File: src/rtl/blackjack_engine.sv
// 21-style round controller: deal, player turn, automatic dealer turn,
// outcome resolution and saturating session tallies over a card valid/req handshake.
module blackjack_engine #(
  parameter int CARD_W       = 4,
  parameter int MAX_CARD     = 10,
  parameter int SCORE_W      = 6,
  parameter int TARGET       = 21,
  parameter int DEALER_STAND = 17,
  parameter int CNT_W        = 8
) (
  input  logic               clock,
  input  logic               reset,
  input  logic               start,
  input  logic               hit,
  input  logic               stand,
  input  logic               card_valid,
  input  logic [CARD_W-1:0]  card_in,
  output logic               card_req,
  output logic [SCORE_W-1:0] player_score,
  output logic [SCORE_W-1:0] dealer_score,
  output logic [CARD_W-1:0]  last_card,
  output logic [1:0]         turn,
  output logic [2:0]         outcome,
  output logic [CNT_W-1:0]   wins,
  output logic [CNT_W-1:0]   losses,
  output logic [CNT_W-1:0]   pushes,
  output logic               busy
);

  localparam logic [3:0] S_IDLE    = 4'd0;
  localparam logic [3:0] S_DEAL_P1 = 4'd1;
  localparam logic [3:0] S_DEAL_D1 = 4'd2;
  localparam logic [3:0] S_DEAL_P2 = 4'd3;
  localparam logic [3:0] S_PLAYER  = 4'd4;
  localparam logic [3:0] S_P_DRAW  = 4'd5;
  localparam logic [3:0] S_DEALER  = 4'd6;
  localparam logic [3:0] S_D_DRAW  = 4'd7;
  localparam logic [3:0] S_RESOLVE = 4'd8;

  localparam logic [2:0] OC_WIN        = 3'b001;
  localparam logic [2:0] OC_LOSE       = 3'b010;
  localparam logic [2:0] OC_PUSH       = 3'b011;
  localparam logic [2:0] OC_WIN_DBUST  = 3'b101;
  localparam logic [2:0] OC_LOSE_PBUST = 3'b110;

  localparam logic [SCORE_W-1:0] TGT       = SCORE_W'(TARGET);
  localparam logic [SCORE_W-1:0] STAND_LIM = SCORE_W'(DEALER_STAND);
  localparam logic [CARD_W-1:0]  CARD_MAX  = CARD_W'(MAX_CARD);

  logic [3:0]         state;
  logic               start_q, hit_q, stand_q;
  logic               start_ev, hit_ev, stand_ev;
  logic [CARD_W-1:0]  card_val;
  logic [SCORE_W-1:0] player_next, dealer_next;

  function automatic logic [SCORE_W-1:0] sat_add(input logic [SCORE_W-1:0] a,
                                                 input logic [CARD_W-1:0]  b);
    logic [SCORE_W:0] s;
    s = {1'b0, a} + (SCORE_W+1)'(b);
    return s[SCORE_W] ? '1 : s[SCORE_W-1:0];
  endfunction

  function automatic logic [CNT_W-1:0] sat_inc(input logic [CNT_W-1:0] c);
    return (c == '1) ? c : c + CNT_W'(1);
  endfunction

  assign start_ev = start & ~start_q;
  assign hit_ev   = hit & ~hit_q;
  assign stand_ev = stand & ~stand_q;

  always_comb begin
    card_val = card_in;
    if (card_in == '0)
      card_val = CARD_W'(1);
    else if (card_in > CARD_MAX)
      card_val = CARD_MAX;
  end

  assign player_next = sat_add(player_score, card_val);
  assign dealer_next = sat_add(dealer_score, card_val);

  always_comb begin
    card_req = 1'b0;
    turn     = 2'b10;
    case (state)
      S_DEAL_P1, S_DEAL_D1, S_DEAL_P2, S_P_DRAW: begin
        card_req = 1'b1;
        turn     = 2'b00;
      end
      S_PLAYER: turn = 2'b00;
      S_DEALER: turn = 2'b01;
      S_D_DRAW: begin
        card_req = 1'b1;
        turn     = 2'b01;
      end
      default: ;
    endcase
  end

  assign busy = (state != S_IDLE);

  always_ff @(posedge clock or posedge reset) begin
    if (reset) begin
      state        <= S_IDLE;
      start_q      <= 1'b0;
      hit_q        <= 1'b0;
      stand_q      <= 1'b0;
      player_score <= '0;
      dealer_score <= '0;
      last_card    <= '0;
      outcome      <= '0;
      wins         <= '0;
      losses       <= '0;
      pushes       <= '0;
    end else begin
      start_q <= start;
      hit_q   <= hit;
      stand_q <= stand;
      case (state)
        S_IDLE: if (start_ev) begin
          player_score <= '0;
          dealer_score <= '0;
          outcome      <= '0;
          state        <= S_DEAL_P1;
        end
        S_DEAL_P1: if (card_valid) begin
          player_score <= player_next;
          last_card    <= card_val;
          state        <= S_DEAL_D1;
        end
        S_DEAL_D1: if (card_valid) begin
          dealer_score <= dealer_next;
          last_card    <= card_val;
          state        <= S_DEAL_P2;
        end
        S_DEAL_P2: if (card_valid) begin
          player_score <= player_next;
          last_card    <= card_val;
          state        <= (player_next == TGT) ? S_DEALER : S_PLAYER;
        end
        // stand is tested first so a simultaneous hit is dropped
        S_PLAYER: begin
          if (stand_ev)
            state <= S_DEALER;
          else if (hit_ev)
            state <= S_P_DRAW;
        end
        S_P_DRAW: if (card_valid) begin
          player_score <= player_next;
          last_card    <= card_val;
          if (player_next > TGT)
            state <= S_RESOLVE;
          else if (player_next == TGT)
            state <= S_DEALER;
          else
            state <= S_PLAYER;
        end
        S_DEALER: state <= (dealer_score >= STAND_LIM) ? S_RESOLVE : S_D_DRAW;
        S_D_DRAW: if (card_valid) begin
          dealer_score <= dealer_next;
          last_card    <= card_val;
          state        <= S_DEALER;
        end
        S_RESOLVE: begin
          if (player_score > TGT) begin
            outcome <= OC_LOSE_PBUST;
            losses  <= sat_inc(losses);
          end else if (dealer_score > TGT) begin
            outcome <= OC_WIN_DBUST;
            wins    <= sat_inc(wins);
          end else if (player_score > dealer_score) begin
            outcome <= OC_WIN;
            wins    <= sat_inc(wins);
          end else if (player_score < dealer_score) begin
            outcome <= OC_LOSE;
            losses  <= sat_inc(losses);
          end else begin
            outcome <= OC_PUSH;
            pushes  <= sat_inc(pushes);
          end
          state <= S_IDLE;
        end
        default: state <= S_IDLE;
      endcase
    end
  end

endmodule

File: config.mk
export PLATFORM = asap7
export DESIGN_NAME = blackjack_engine
export DESIGN_NICKNAME = d
export VERILOG_FILES = /design/src/rtl/blackjack_engine.sv
export SDC_FILE = /design/constraint.sdc
export NUM_CORES = 1
export LEC_CHECK = 0
export BUFFER_PORTS_ARGS = -buffer_cell BUFx3_ASAP7_75t_R
export CORE_ASPECT_RATIO = 0.75
export CORE_MARGIN = 3
export CORE_UTILIZATION = 35
export CORNER = WC
export CTS_CLUSTER_DIAMETER = 30
export DETAILED_ROUTE_END_ITERATION = 16
export GPL_ROUTABILITY_DRIVEN = 0
export GPL_TIMING_DRIVEN = 0
export SETUP_SLACK_MARGIN = 30.0
export SYNTH_ARGS = -nofsm -noshare
export SYNTH_HDL_FRONTEND = slang
export SYNTH_SLANG_ARGS = --single-unit
File: constraint.sdc
# times in ps, capacitances in fF
create_clock -name clock -period 935 [get_ports clock]
set_input_delay 140.25 -clock clock [delete_from_list [all_inputs] [get_ports clock]]
set_output_delay 140.25 -clock clock [all_outputs]
set_load 5 [all_outputs]
## Word-level counts from Yosys, hierarchy flattened

Index checks and enable logic that the tools add are counted.

| storage, ports and cells | value |
|---|---|
| input bits | 10 |
| memory bits (read-only) | 0 |
| memories kept | 0 |
| flip-flop bits (word level) | 50 |
| logic and storage cells | 115 |
| bits in writable memories | 0 |
| bits in latches | 0 |
| output and inout port bits | 47 |

| operators by class | value |
|---|---|
| shifts and indexed selects | 0 |
| divide/modulo/power cells | 0 |
| $add $sub $neg | 5 |
| multiply operators | 0 |
| multiplexer cells | 37 |
| equality and inequality tests | 23 |
| bitwise gates (word level) | 11 |
| magnitude comparators | 7 |
| reduce and logical (&&, ||, !) cells | 21 |

Operators with widths:

| kind | count |
|---|---|
| 8-bit 2-to-1 mux | 8 |
| 4-bit 2-to-1 mux | 12 |
| 4-bit case mux with 8 select lines | 1 |
| 6-bit 2-to-1 mux | 5 |
| 8-bit by 1-bit adder with 8-bit output (second input constant) | 3 |
| 8-bit == test (second input constant) | 3 |
| 6-bit case mux with 2 select lines | 2 |
| 6-bit by 5-bit greater-than comparator with 1-bit output (second input constant) | 3 |
| 4-bit by 3-bit == test with 1-bit output (second input constant) | 4 |
| 2-bit != test (second input constant) | 8 |
| 6-bit by 4-bit adder with 7-bit output | 2 |
| 2-bit nonzero test | 5 |
| 5-bit OR reduction | 2 |
| 3-bit 2-to-1 mux | 3 |
| 3-bit AND reduction | 3 |
| 4-bit by 2-bit == test with 1-bit output (second input constant) | 2 |
| 4-bit zero test | 2 |
| 1-bit NOT | 8 |
| 7-bit AND reduction | 1 |
| 6-bit by 5-bit == test with 1-bit output (second input constant) | 1 |
| 6-bit by 5-bit >= comparator with 1-bit output (second input constant) | 1 |
| 6-bit greater-than comparator | 1 |
| 6-bit less-than comparator | 1 |
| 3-bit case mux with 2 select lines | 1 |
| 15 further kinds | 22 |

## Logic depth before layout (Yosys ltp)

Gate-level depths: netlist (run 1).

| logic depth | value |
|---|---|
| depth after elaboration | 10 |
| depth in mapped cells | 11 |
| mapped depth without buffers | 11 |

## Worst setup path after synthesis (run 1)

Ideal clock, no wire load.

| path | value |
|---|---|
| kind | input to register |
| start point | in card_in[1] |
| end point | reg state[1] |
| arrival time | 580.1 ps |
| slack | 320.4 ps |
| stages | 11 |
| library setup time | 34.5 ps |
| buffers on the path | 0 |
| required time | 900.5 ps |
| path through | AOI21x1 -> NOR2x1 -> MAJx2 -> NOR2x1 -> INVx1 -> FAx1 -> OR3x1 -> OA21x2 -> AND5x1 -> AND5x1 -> AO211x2 |

| between the ends | value |
|---|---|
| longest elaborated chain between the ends | 10 |
| elaborated cells on any way between the ends | 13 |
| classes of those cells | add/sub: 1; order compare: 2; eq/ne: 1; mux: 8; reduce/logical: 1 |

RTL lines:

| what | RTL line | source |
|---|---|---|
| start: declaration | 17 | `input logic [CARD_W-1:0] card_in,` |
| 4-bit greater-than comparator | 75 | `else if (card_in > CARD_MAX)` |
| 4-bit 2-to-1 mux | 75 |  |
| 4-bit 2-to-1 mux * | 73 | `if (card_in == '0)` |
| 6-bit by 4-bit adder with 7-bit output * | 59 | `s = {1'b0, a} + (SCORE_W+1)'(b);` |
| 6-bit 2-to-1 mux * | 60 | `return s[SCORE_W] ? '1 : s[SCORE_W-1:0];` |
| parallel branches: the longest is 4 deep, another holds 6-bit by 5-bit greater-than comparator with 1-bit output | - |  |
| 4-bit case mux with 8 select lines * | 119 | `case (state)` |
| end signal: assignment | 139 | `state <= (player_next == TGT) ? S_DEALER : S_PLAYER;` |
| end signal: assignment | 158 | `S_DEALER: state <= (dealer_score >= STAND_LIM) ? S_RESOLVE : S_D_DRAW;` |
| end: declaration | 50 | `logic [3:0] state;` |

Mark *: on every way between the ends. The select of a mux whose other input is x is not followed.
A chain may end at the register's enable or synchronous reset.

## Worst setup path in the final report (run 1)

| path | value |
|---|---|
| start point | reg player_score[1] |
| end point | reg state[1] |

| between the ends | value |
|---|---|
| longest elaborated chain between the ends | 7 |
| elaborated cells on any way between the ends | 9 |
| classes of those cells | add/sub: 1; order compare: 1; eq/ne: 1; mux: 6 |

RTL lines:

| what | RTL line | source |
|---|---|---|
| start: declaration | 19 | `output logic [SCORE_W-1:0] player_score,` |
| start signal: assignment | 127 | `player_score <= player_next;` |
| start signal: assignment | 137 | `player_score <= player_next;` |
| start signal: assignment | 149 | `player_score <= player_next;` |
| 6-bit by 4-bit adder with 7-bit output * | 59 |  |
| 6-bit 2-to-1 mux * | 60 |  |
| parallel branches: the longest is 4 deep, another holds 6-bit by 5-bit greater-than comparator with 1-bit output | - |  |
| 4-bit case mux with 8 select lines * | 119 |  |

Marked as above.

==> results of run 1 <==
==> critical path, delay by kind of cell, from the launching register on <==
kind / cells / cell delay [ps]
AOI/OAI and AO/OA: 2 / 85
adders and majority gates: 1 / 32
buffers and inverters: 3 / 85
DFF: 1 / 138
and+or+nand+nor: 5 / 246
==> how the worst max path moves through the flow <==
| stage | startpoint | end | slack, ps | cells past startpoint |
|---|---|---|---|---|
| floorplan | card_in[1] | state[1] | 320 | 11 |
| global placement | card_in[3] | state[1] | 246 | 12 |
| detailed placement | card_in[3] | state[1] | 243 | 12 |
| CTS | player_score[1] | state[1] | 321 | 11 |
| global route | player_score[1] | state[1] | 298 | 11 |
| finish | player_score[1] | state[1] | 320 | 11 |
==> power breakdown <==
| part | switching, mW | total (mW) | internal, mW | leakage (nW) |
|---|---|---|---|---|
| Combinational | 0.0981 | 0.184 | 0.0850 | 559 |
| Clock | 0.0161 | 0.0250 | 0.00887 | 10.6 |
| Sequential | 0.0121 | 0.0638 | 0.0516 | 101 |
| Total | 0.126 | 0.272 | 0.146 | 671 |
==> registers in the layout (all words and copies together), names as in the netlist <==
name	flops
losses	8
pushes	8
wins	8
dealer_score	6
player_score	6
last_card	4
state	4
outcome	3
hit_q	1
stand_q	1
start_q	1
==> cells by family after synthesis <==
kind of cell               share of synthesized area
buffers and inverters                         0.0949
AOI/OAI and AO/OA                              0.202
adders and majority gates                     0.0292
xor gates and xnor gates                      0.0946
DFF                                            0.392
and+or+nand+nor                                0.187
other                                       0.000904
==> synthesized netlist by cell type (4+ instances only) <==
library cell and n:
AND2x2 12, AND3x1 8, AO21x1 21, AO221x1 6, AOI21x1 5, BUFx3 4
BUFx6f 7, DFFASRHQNx1 50, FAx1 5, INVx1 56, INVx2 8, NAND2x1 18
NOR2x1 14, OA211x2 17, OA21x2 14, OAI21x1 10, OR2x2 4, OR3x1 16
OR4x1 7, OR5x1 4, XNOR2x1 17, XNOR2x2 9
==> cell type report <==
cell class / count / area (um2) / share of cell area
Clock buffer: 6 / 0.583 / 0.00996
Timing Repair Buffer: 57 / 5.22 / 0.0891
Tie cell: 50 / 2.19 / 0.0373
Tap cell: 72 / 2.10 / 0.0358
Clock inverter: 1 / 0.0875 / 0.00149
Multi-Input combinational cell: 215 / 24.8 / 0.424
Buffer: 14 / 1.59 / 0.0271
Inverter: 65 / 3.03 / 0.0518
Sequential cell: 50 / 19.0 / 0.324
==> layer usage <==
| metal | wire, um | track usage |
|---|---|---|
| M7 | 0 | 0 |
| M6 | 0 | 0 |
| M5 | 33 | 0.00853 |
| M4 | 126 | 0.0225 |
| M3 | 474 | 0.0747 |
| M2 | 472 | 0.100 |
==> layout by cell type, fill, tap and decap left out, drive strengths merged, types with 2 or more instances in the layout <==
cell type / count
AND2: 13
AND3: 9
AND4: 4
AND5: 2
AO21: 21
AO211: 2
AO22: 2
AO221: 6
AO32: 3
AOI21: 5
AOI22: 3
BUF: 77
DFFASRHQN: 50
FA: 5
INV: 66
MAJ: 3
NAND2: 19
NOR2: 14
NOR3: 2
OA21: 14
OA211: 17
OAI21: 10
OR2: 4
OR3: 17
OR4: 7
OR5: 4
TIEHI: 50
XNOR2: 26
==> results.yml, run 1 <==
final_layout:
  utilization: 0.445
  layout-drive-gt1-share: 0.343
  stdcell_area_um2: 58.6
  fin_nets: 473
  syn_to_final_growth_pct: 21.0
  diodes: 0
  instances_no_fill: 530
  fillers: 658
clocking:
  postCtsSetupBuffers: 0
  cts_root_buf: "BUFx4"
  clock_latency_ps: 85
  clock_sinks: 50
  clockBufferDepth: 2
  cts_tree: "done"
  cts_hold_buf: 0
  cts-resized-gates: 0
  clk_pin_slew_worst_paths_ps: 43
  htreeDepth: 2
  numCtsBuffers: 5
setup_path:
  start_kind: "flop"
  slowest_stage: "DFFASRHQNx1"
  endpoint_kind: "flop"
  crit_fanout: 5
  reg2reg_slack_ps: 320
  r2r_cells: 11
  crit_type: "flop to flop"
  cp.required_ps: 995
  crit_arrival_ps: 674
  critical-path-max-stage-delay_ps: 138
  crit-reg2reg-launch: "player_score[1]"
  cp_cell_sequence: "INVx2 -> OR3x1 -> AND4x1 -> NOR2x1 -> INVx1 -> FAx1 -> INVx1 -> OA21x2 -> AND5x1 -> AND5x1 -> AO211x2"
  r2r_end: "state[1]"
synth:
  syn_avg_cell_area_um2: 0.140
  synth-seq-area-share: 0.392
  ys_types: 41
  ys_ff_latch: 50
  synth.top_cell.area_share: 0.392
  synth_area_um2: 48.4
  yosys.area.top_type: "DFFASRHQNx1"
  postSynthCellCount: 345
  ys_top_cells_by_area: "DFFASRHQNx1, XNOR2x1, INVx1"
  synth_ff_type: "DFFASRHQNx1"
  yosysWarnings: 1
  async_flop_share: 1.00
placed_design:
  dp_slack_ps: 243
  place_hpwl_um: 902
  dp.cells: 523
  io_buffers: 56
  placed_cell_area_um2: 57.9
grt:
  grt_pass1_wl_mm: 1.73
  grtUsageTotal: 0.0421
  grt_max_degree: 27
  overflow: 0
  first_global_vias: 3117
drt:
  drcViolationCount: 0
  vias: 3461
  drt_iter0_markers: 93
  antenna_left: 0
  drt-wirelength-per-cell_um: 2.09
  dr.pass1.iters: 4
  wl_mm: 1.11
  via_per_inst: 6.53
hold_path:
  hold_class: "input pin to flop"
  hp-start: "stand"
  holdPathStages: 1
  min_to: "stand_q"
timing:
  fmax_mhz: 1630
  min_period_over_period: 0.657
  worst_pin_slew_ps: 126
  post-route-worst-setup-slack_ps: 320
  tns_ps: 0
  period_minus_slack_ps: 615
  finalClockSkew_ps: 5.99
  holdWs_ps: 50.0
  final_hold_viol_count: 0
  relSlewSlack: 0.606
  finalMaxSlewViolations: 0
  rsz0062_at_grt: "false"
  finalSetupViolCount: 0
floorplanning:
  core_area_um2: 132
  fp.dieH_um: 16.2
  initial_utilization: 0.367
  placementRows: 36
  die_w_um: 19.6
  ios: 57
  fp.dieArea_um2: 317
pwr:
  cellPowerDensity_mw_per_mm2: 4650
  ir_worst_vdd_mv: 1.13
  power_mw: 0.272
  power_leakage_nw: 671
run_status:
  status: "finished clean"
flow_run:
  maxCapViolations: 0
No activity file was read; power rests on OpenSTA's default activity.
==> inputs of run 2 (changes only) <==
clock period = 630 ps   (was 935 ps; I/O delays follow)
==> run 2 against run 1 <==
Worst setup slack worse by 260 ps. Clock power up 50%. Fmax grew 7.5%. Flip-flop and latch count is the same. Sequential power grew 45%. First-iteration DRC count decreased by 30%. Clock-buffer cell count stayed put. Clock skew increased by 0.35 ps. Die area unchanged. Wire length increased by 0.99%. Core utilization increased by 0.45 points. Combinational power up 51%.
==> results.yml, run 2 (synthesis results as in run 1) <==
setup_path:
  start_kind: "flop"
  cp.required_ps: 690
  crit_fanout: 5
  slowest_stage: "DFFASRHQNx1"
  crit_type: "flop to flop"
  cp_cell_sequence: "INVx2 -> OR3x1 -> AND4x1 -> NOR2x1 -> INVx1 -> FAx1 -> INVx1 -> OA21x2 -> AND5x1 -> AND5x1 -> AO211x2"
  cp_top_family: "simple AND/OR/NAND/NOR gates"
  endpoint_kind: "flop"
  crit_arrival_ps: 632
  path_buf_inv: 3
  critical-path-max-stage-delay_ps: 108
pwr:
  cellPowerDensity_mw_per_mm2: 6890
  p_int_mw: 0.219
  switchingPower_mw: 0.189
  ir_worst_vdd_mv: 1.68
  p_sw_frac: 0.462
  combPwrFrac: 0.682
  power_leakage_nw: 679
  power_frac_clock: 0.092
  power_mw: 0.408
  p_seq_frac: 0.227
timing:
  period_minus_slack_ps: 572
  finalClockSkew_ps: 6.34
  final_hold_viol_count: 0
  finalMaxSlewViolations: 0
  rsz0062_at_grt: "false"
  fmax_mhz: 1750
  finalSetupViolCount: 0
  post-route-worst-setup-slack_ps: 58.2
  worst_pin_slew_ps: 125
  min_period_over_period: 0.908
  relSlewSlack: 0.608
floorplanning:
  ios: 57
  fp.dieH_um: 16.2
  fp.dieArea_um2: 317
  placementRows: 36
  initial_utilization: 0.367
  core_area_um2: 132
  die_w_um: 19.6
clocking:
  clk_pin_slew_worst_paths_ps: 44
  cts_root_buf: "BUFx4"
  clockBufferDepth: 2
  cts_tree: "done"
  clock_sinks: 50
  cts-resized-gates: 0
  htreeDepth: 2
  numCtsBuffers: 5
  clock_latency_ps: 86
placed_design:
  dp_slack_ps: -16.2
  place_hpwl_um: 902
  io_buffers: 56
drt:
  dr.pass1.iters: 4
  drt-wirelength-per-cell_um: 2.08
  wl_m2_um: 472
  wl_m4_um: 134
  vias: 3507
  drcViolationCount: 0
  wl_mm: 1.12
  via_per_inst: 6.52
  antenna_left: 0
  routed.top_layer: "M5"
  m3_length_um: 480
  drt_iter0_markers: 65
hold_path:
  hold_class: "input pin to asynchronous set/reset pin"
grt:
  overflow: 0
  first_global_vias: 3136
  grt_max_degree: 27
  grtUsageTotal: 0.0423
  grt_pass1_wl_mm: 1.74
final_layout:
  layout_common_cells: "BUFx3, INVx1, DFFASRHQNx1, TIEHIx1, AO21x1"
  fin_nets: 481
  diodes: 0
  layout_commonest_cell: "BUFx3"
  regArea_um2: 19.0
  reg.largest.list: "losses x8, pushes x8, wins x8"
  layout-drive-gt1-share: 0.354
  fillers: 651
  syn_to_final_growth_pct: 22.2
  multi_input_area_um2: 24.8
flow_run:
  maxCapViolations: 0
run_status:
  status: "finished clean"
==> run 2: final timing paths <==
| kind | cells past startpoint | slack (ps) | from | end |
|---|---|---|---|---|
| setup / recovery | 11 | 58 | player_score[1] | state[1] |
| hold / removal | 2 | 27 | reset | wins[3] |
| setup reg to reg | 11 | 58 | player_score[1] | state[1] |
| hold reg to reg | 1 | 81 | outcome[2] | outcome[2] |
| max in group asynchronous | 3 | 494 | reset | pushes[4] |
| min in group clock | 2 | 30 | hit | hit_q |
==> run 2: power groups by stage <==
stage	clock network, mW	logic [mW]	registers (mW)
detailed placement	0	0.274	0.0962
finish	0.0374	0.278	0.0924
floorplan	0	0.223	0.0938
global route	0.0406	0.293	0.0938
CTS	0.0381	0.279	0.0928
global placement	0	0.272	0.0964
==> run 2: timing repair <==
item                       in CTS  in global routing
setup endpoints to repair       1                  1
pin swaps                       0                  0
hold endpoints to repair        0                  3
setup buffers                   3                  2
hold buffers                    0                  3
==> run 2: metrics by stage <==
step,utilization,hold slack (ps),area [um2],TNS (ps),std cells
floorplan,-,75.6,50.5,0,394
global placement,0.437,82.2,57.5,-13.1,522
finish,0.449,26.8,59.2,0,538
CTS,0.446,1.64,58.8,0,533
detailed placement,0.439,82.4,57.9,-16.2,523
global route,0.449,24.3,59.2,0,538
==> run 2: metal layers <==
metal  up-vias  GRT usage
M7           -          0
M6           0          0
M5           0    0.00790
M4          43     0.0225
M3         216     0.0755
M2        1937      0.101
M1        1311          -
==> run 2: cell type report <==
cell class / count / share of cell area
clock buffer: 6 / 0.00986
multi-input combinational: 215 / 0.419
buffer: 14 / 0.0269
timing repair buffer: 65 / 0.0983
tie: 50 / 0.0370
inverter: 65 / 0.0513
tap: 72 / 0.0355
clock inverter: 1 / 0.00148
sequential: 50 / 0.320
==> inputs of run 3 (changes only) <==
CAP_MARGIN = 20   (was not set)
CELL_PAD_IN_SITES_DETAIL_PLACEMENT = 1   (was not set)
CELL_PAD_IN_SITES_GLOBAL_PLACEMENT = 1   (was not set)
PLACE_DENSITY_LB_ADDON = 0.1   (was not set)
TNS_END_PERCENT = 20   (was not set)
==> run 3 against run 2 <==
Total power grew 0.96%. Design area increased by 0.35%. Global-route usage is 0.22 points higher. Worst setup slack got worse by 10 ps. Fmax is 1.8% lower. Non-clock buffer count increased by 2. Flip-flop and latch count stayed put. Die area stayed put. First-iteration DRC count decreased by 3.1%. Hold slack got worse by 21 ps. Critical path depth is the same. Critical path type unchanged. Highest routed layer unchanged.
==> results.yml, run 3 (synthesis results as in run 1) <==
final_layout:
  layout_commonest_cell: "BUFx3"
  diodes: 0
  instances_no_fill: 541
  fin_nets: 483
  syn_to_final_growth_pct: 22.6
  reg.largest.list: "losses x8, pushes x8, wins x8"
  layout_common_cells: "BUFx3, INVx1, DFFASRHQNx1, TIEHIx1, AO21x1"
  layout-drive-gt1-share: 0.358
floorplanning:
  fp.dieArea_um2: 317
  core_area_um2: 132
  die_w_um: 19.6
  fp.dieH_um: 16.2
  placementRows: 36
  ios: 57
  initial_utilization: 0.367
drt:
  m3_length_um: 522
  wl_mm: 1.18
  wl_m2_um: 501
  dr.pass1.iters: 4
  routed.top_layer: "M5"
  vias: 3566
  drcViolationCount: 0
  drt_iter0_markers: 63
  antenna_left: 0
  wl_m4_um: 113
  via_per_inst: 6.59
  drt-wirelength-per-cell_um: 2.19
timing:
  finalClockSkew_ps: 6.56
  finalSetupViolCount: 0
  period_minus_slack_ps: 582
  rsz0062_at_grt: "false"
  finalMaxSlewViolations: 0
  fmax_mhz: 1720
  worst_pin_slew_ps: 119
  holdWs_ps: 6.27
  relSlewSlack: 0.628
  final_hold_viol_count: 0
  min_period_over_period: 0.924
pwr:
  ir_worst_vdd_mv: 1.54
  cellPowerDensity_mw_per_mm2: 6940
  power_leakage_nw: 683
  power_mw: 0.412
clocking:
  htreeDepth: 2
  clock_latency_ps: 85
  numCtsBuffers: 5
  cts_root_buf: "BUFx4"
  clock_sinks: 50
  cts_tree: "done"
  cts-resized-gates: 0
  clockBufferDepth: 2
  clk_pin_slew_worst_paths_ps: 40
setup_path:
  cp.required_ps: 692
  start_kind: "flop"
  r2r_cells: 11
  crit_type: "flop to flop"
  crit_arrival_ps: 644
  reg2reg_slack_ps: 48
  endpoint_kind: "flop"
  crit_fanout: 4
flow_run:
  maxCapViolations: 0
placed_design:
  dp.cells: 523
  io_buffers: 56
  place_hpwl_um: 952
grt:
  grtUsageTotal: 0.0445
  grt_max_degree: 28
  overflow: 0
  grt_pass1_wl_mm: 1.81
  first_global_vias: 3277
hold_path:
  hold_class: "input pin to flop"
  holdPathStages: 1
run_status:
  status: "finished clean"
[run 3: changes by cell type in the layout (fill, tap and decap cells not counted)]
| cell | before | now |
|---|---|---|
| BUFx2 | 11 | 14 |
| INVx4 | 2 | 1 |
| INVx3 | 1 | 2 |
[run 3: area by class of cell]
type / instances / area (um2)
timing repair buffer: 67 / 5.96
buffer: 14 / 1.59
clock buffer: 7 / 0.656
inverter: 65 / 3.03
sequential: 50 / 19.0
tap: 72 / 2.10
fill: 896 / 72.4
tie: 50 / 2.19
clock inverter: 1 / 0.0729
multi-input combinational: 215 / 24.8
[run 3: final timing paths]
path,from,to
max in group asynchronous,reset,pushes[3]
min in group asynchronous,reset,stand_q
max reg2reg,player_score[2],state[1]
min,start,start_q
max,player_score[2],state[1]
min reg2reg,outcome[2],outcome[2]
[run 3: through the flow]
stage / setup slack, ps / setup TNS, ps / area (um2) / utilization
3_5_place_dp: -18.7 / -18.7 / 57.9 / 0.439
4_1_cts: 46.4 / 0 / 58.9 / 0.447
5_1_grt: 27.1 / 0 / 59.4 / 0.451
3_3_place_gp: -16.5 / -16.5 / 57.5 / 0.437
2_1_floorplan: 32.7 / 0 / 50.5 / -
6_report: 47.7 / 0 / 59.4 / 0.451
[run 3: per-layer routing]
layer  GRT usage  up-vias
M7             0        -
M6             0        0
M5        0.0120        0
M4        0.0182       45
M3        0.0813      210
M2         0.105     1998
M1             -     1313
[run 3: worst max-delay path, stage by stage (launching register included)]
cell,delay [ps]
DFFASRHQNx1,115
INVx2,30
AO21x1,29
AND4x1,60
NOR2x1,30
INVx1,23
FAx1,33
INVx1,23
OA21x2,44
AND5x1,63
AND5x1,64
AO211x2,43
[run 3: repair_timing]
action                                  4_1_cts  5_1_grt
endpoints found under the setup margin        1        1
endpoints found under the hold margin         0        2
setup buffers                                 3        5
hold buffers                                  0        2
pin swaps                                     0        0
[run 3: where the power goes]
group / internal, mW / switching, mW
clock: 0.0142 / 0.0232
combinational: 0.130 / 0.151
sequential: 0.0766 / 0.0159
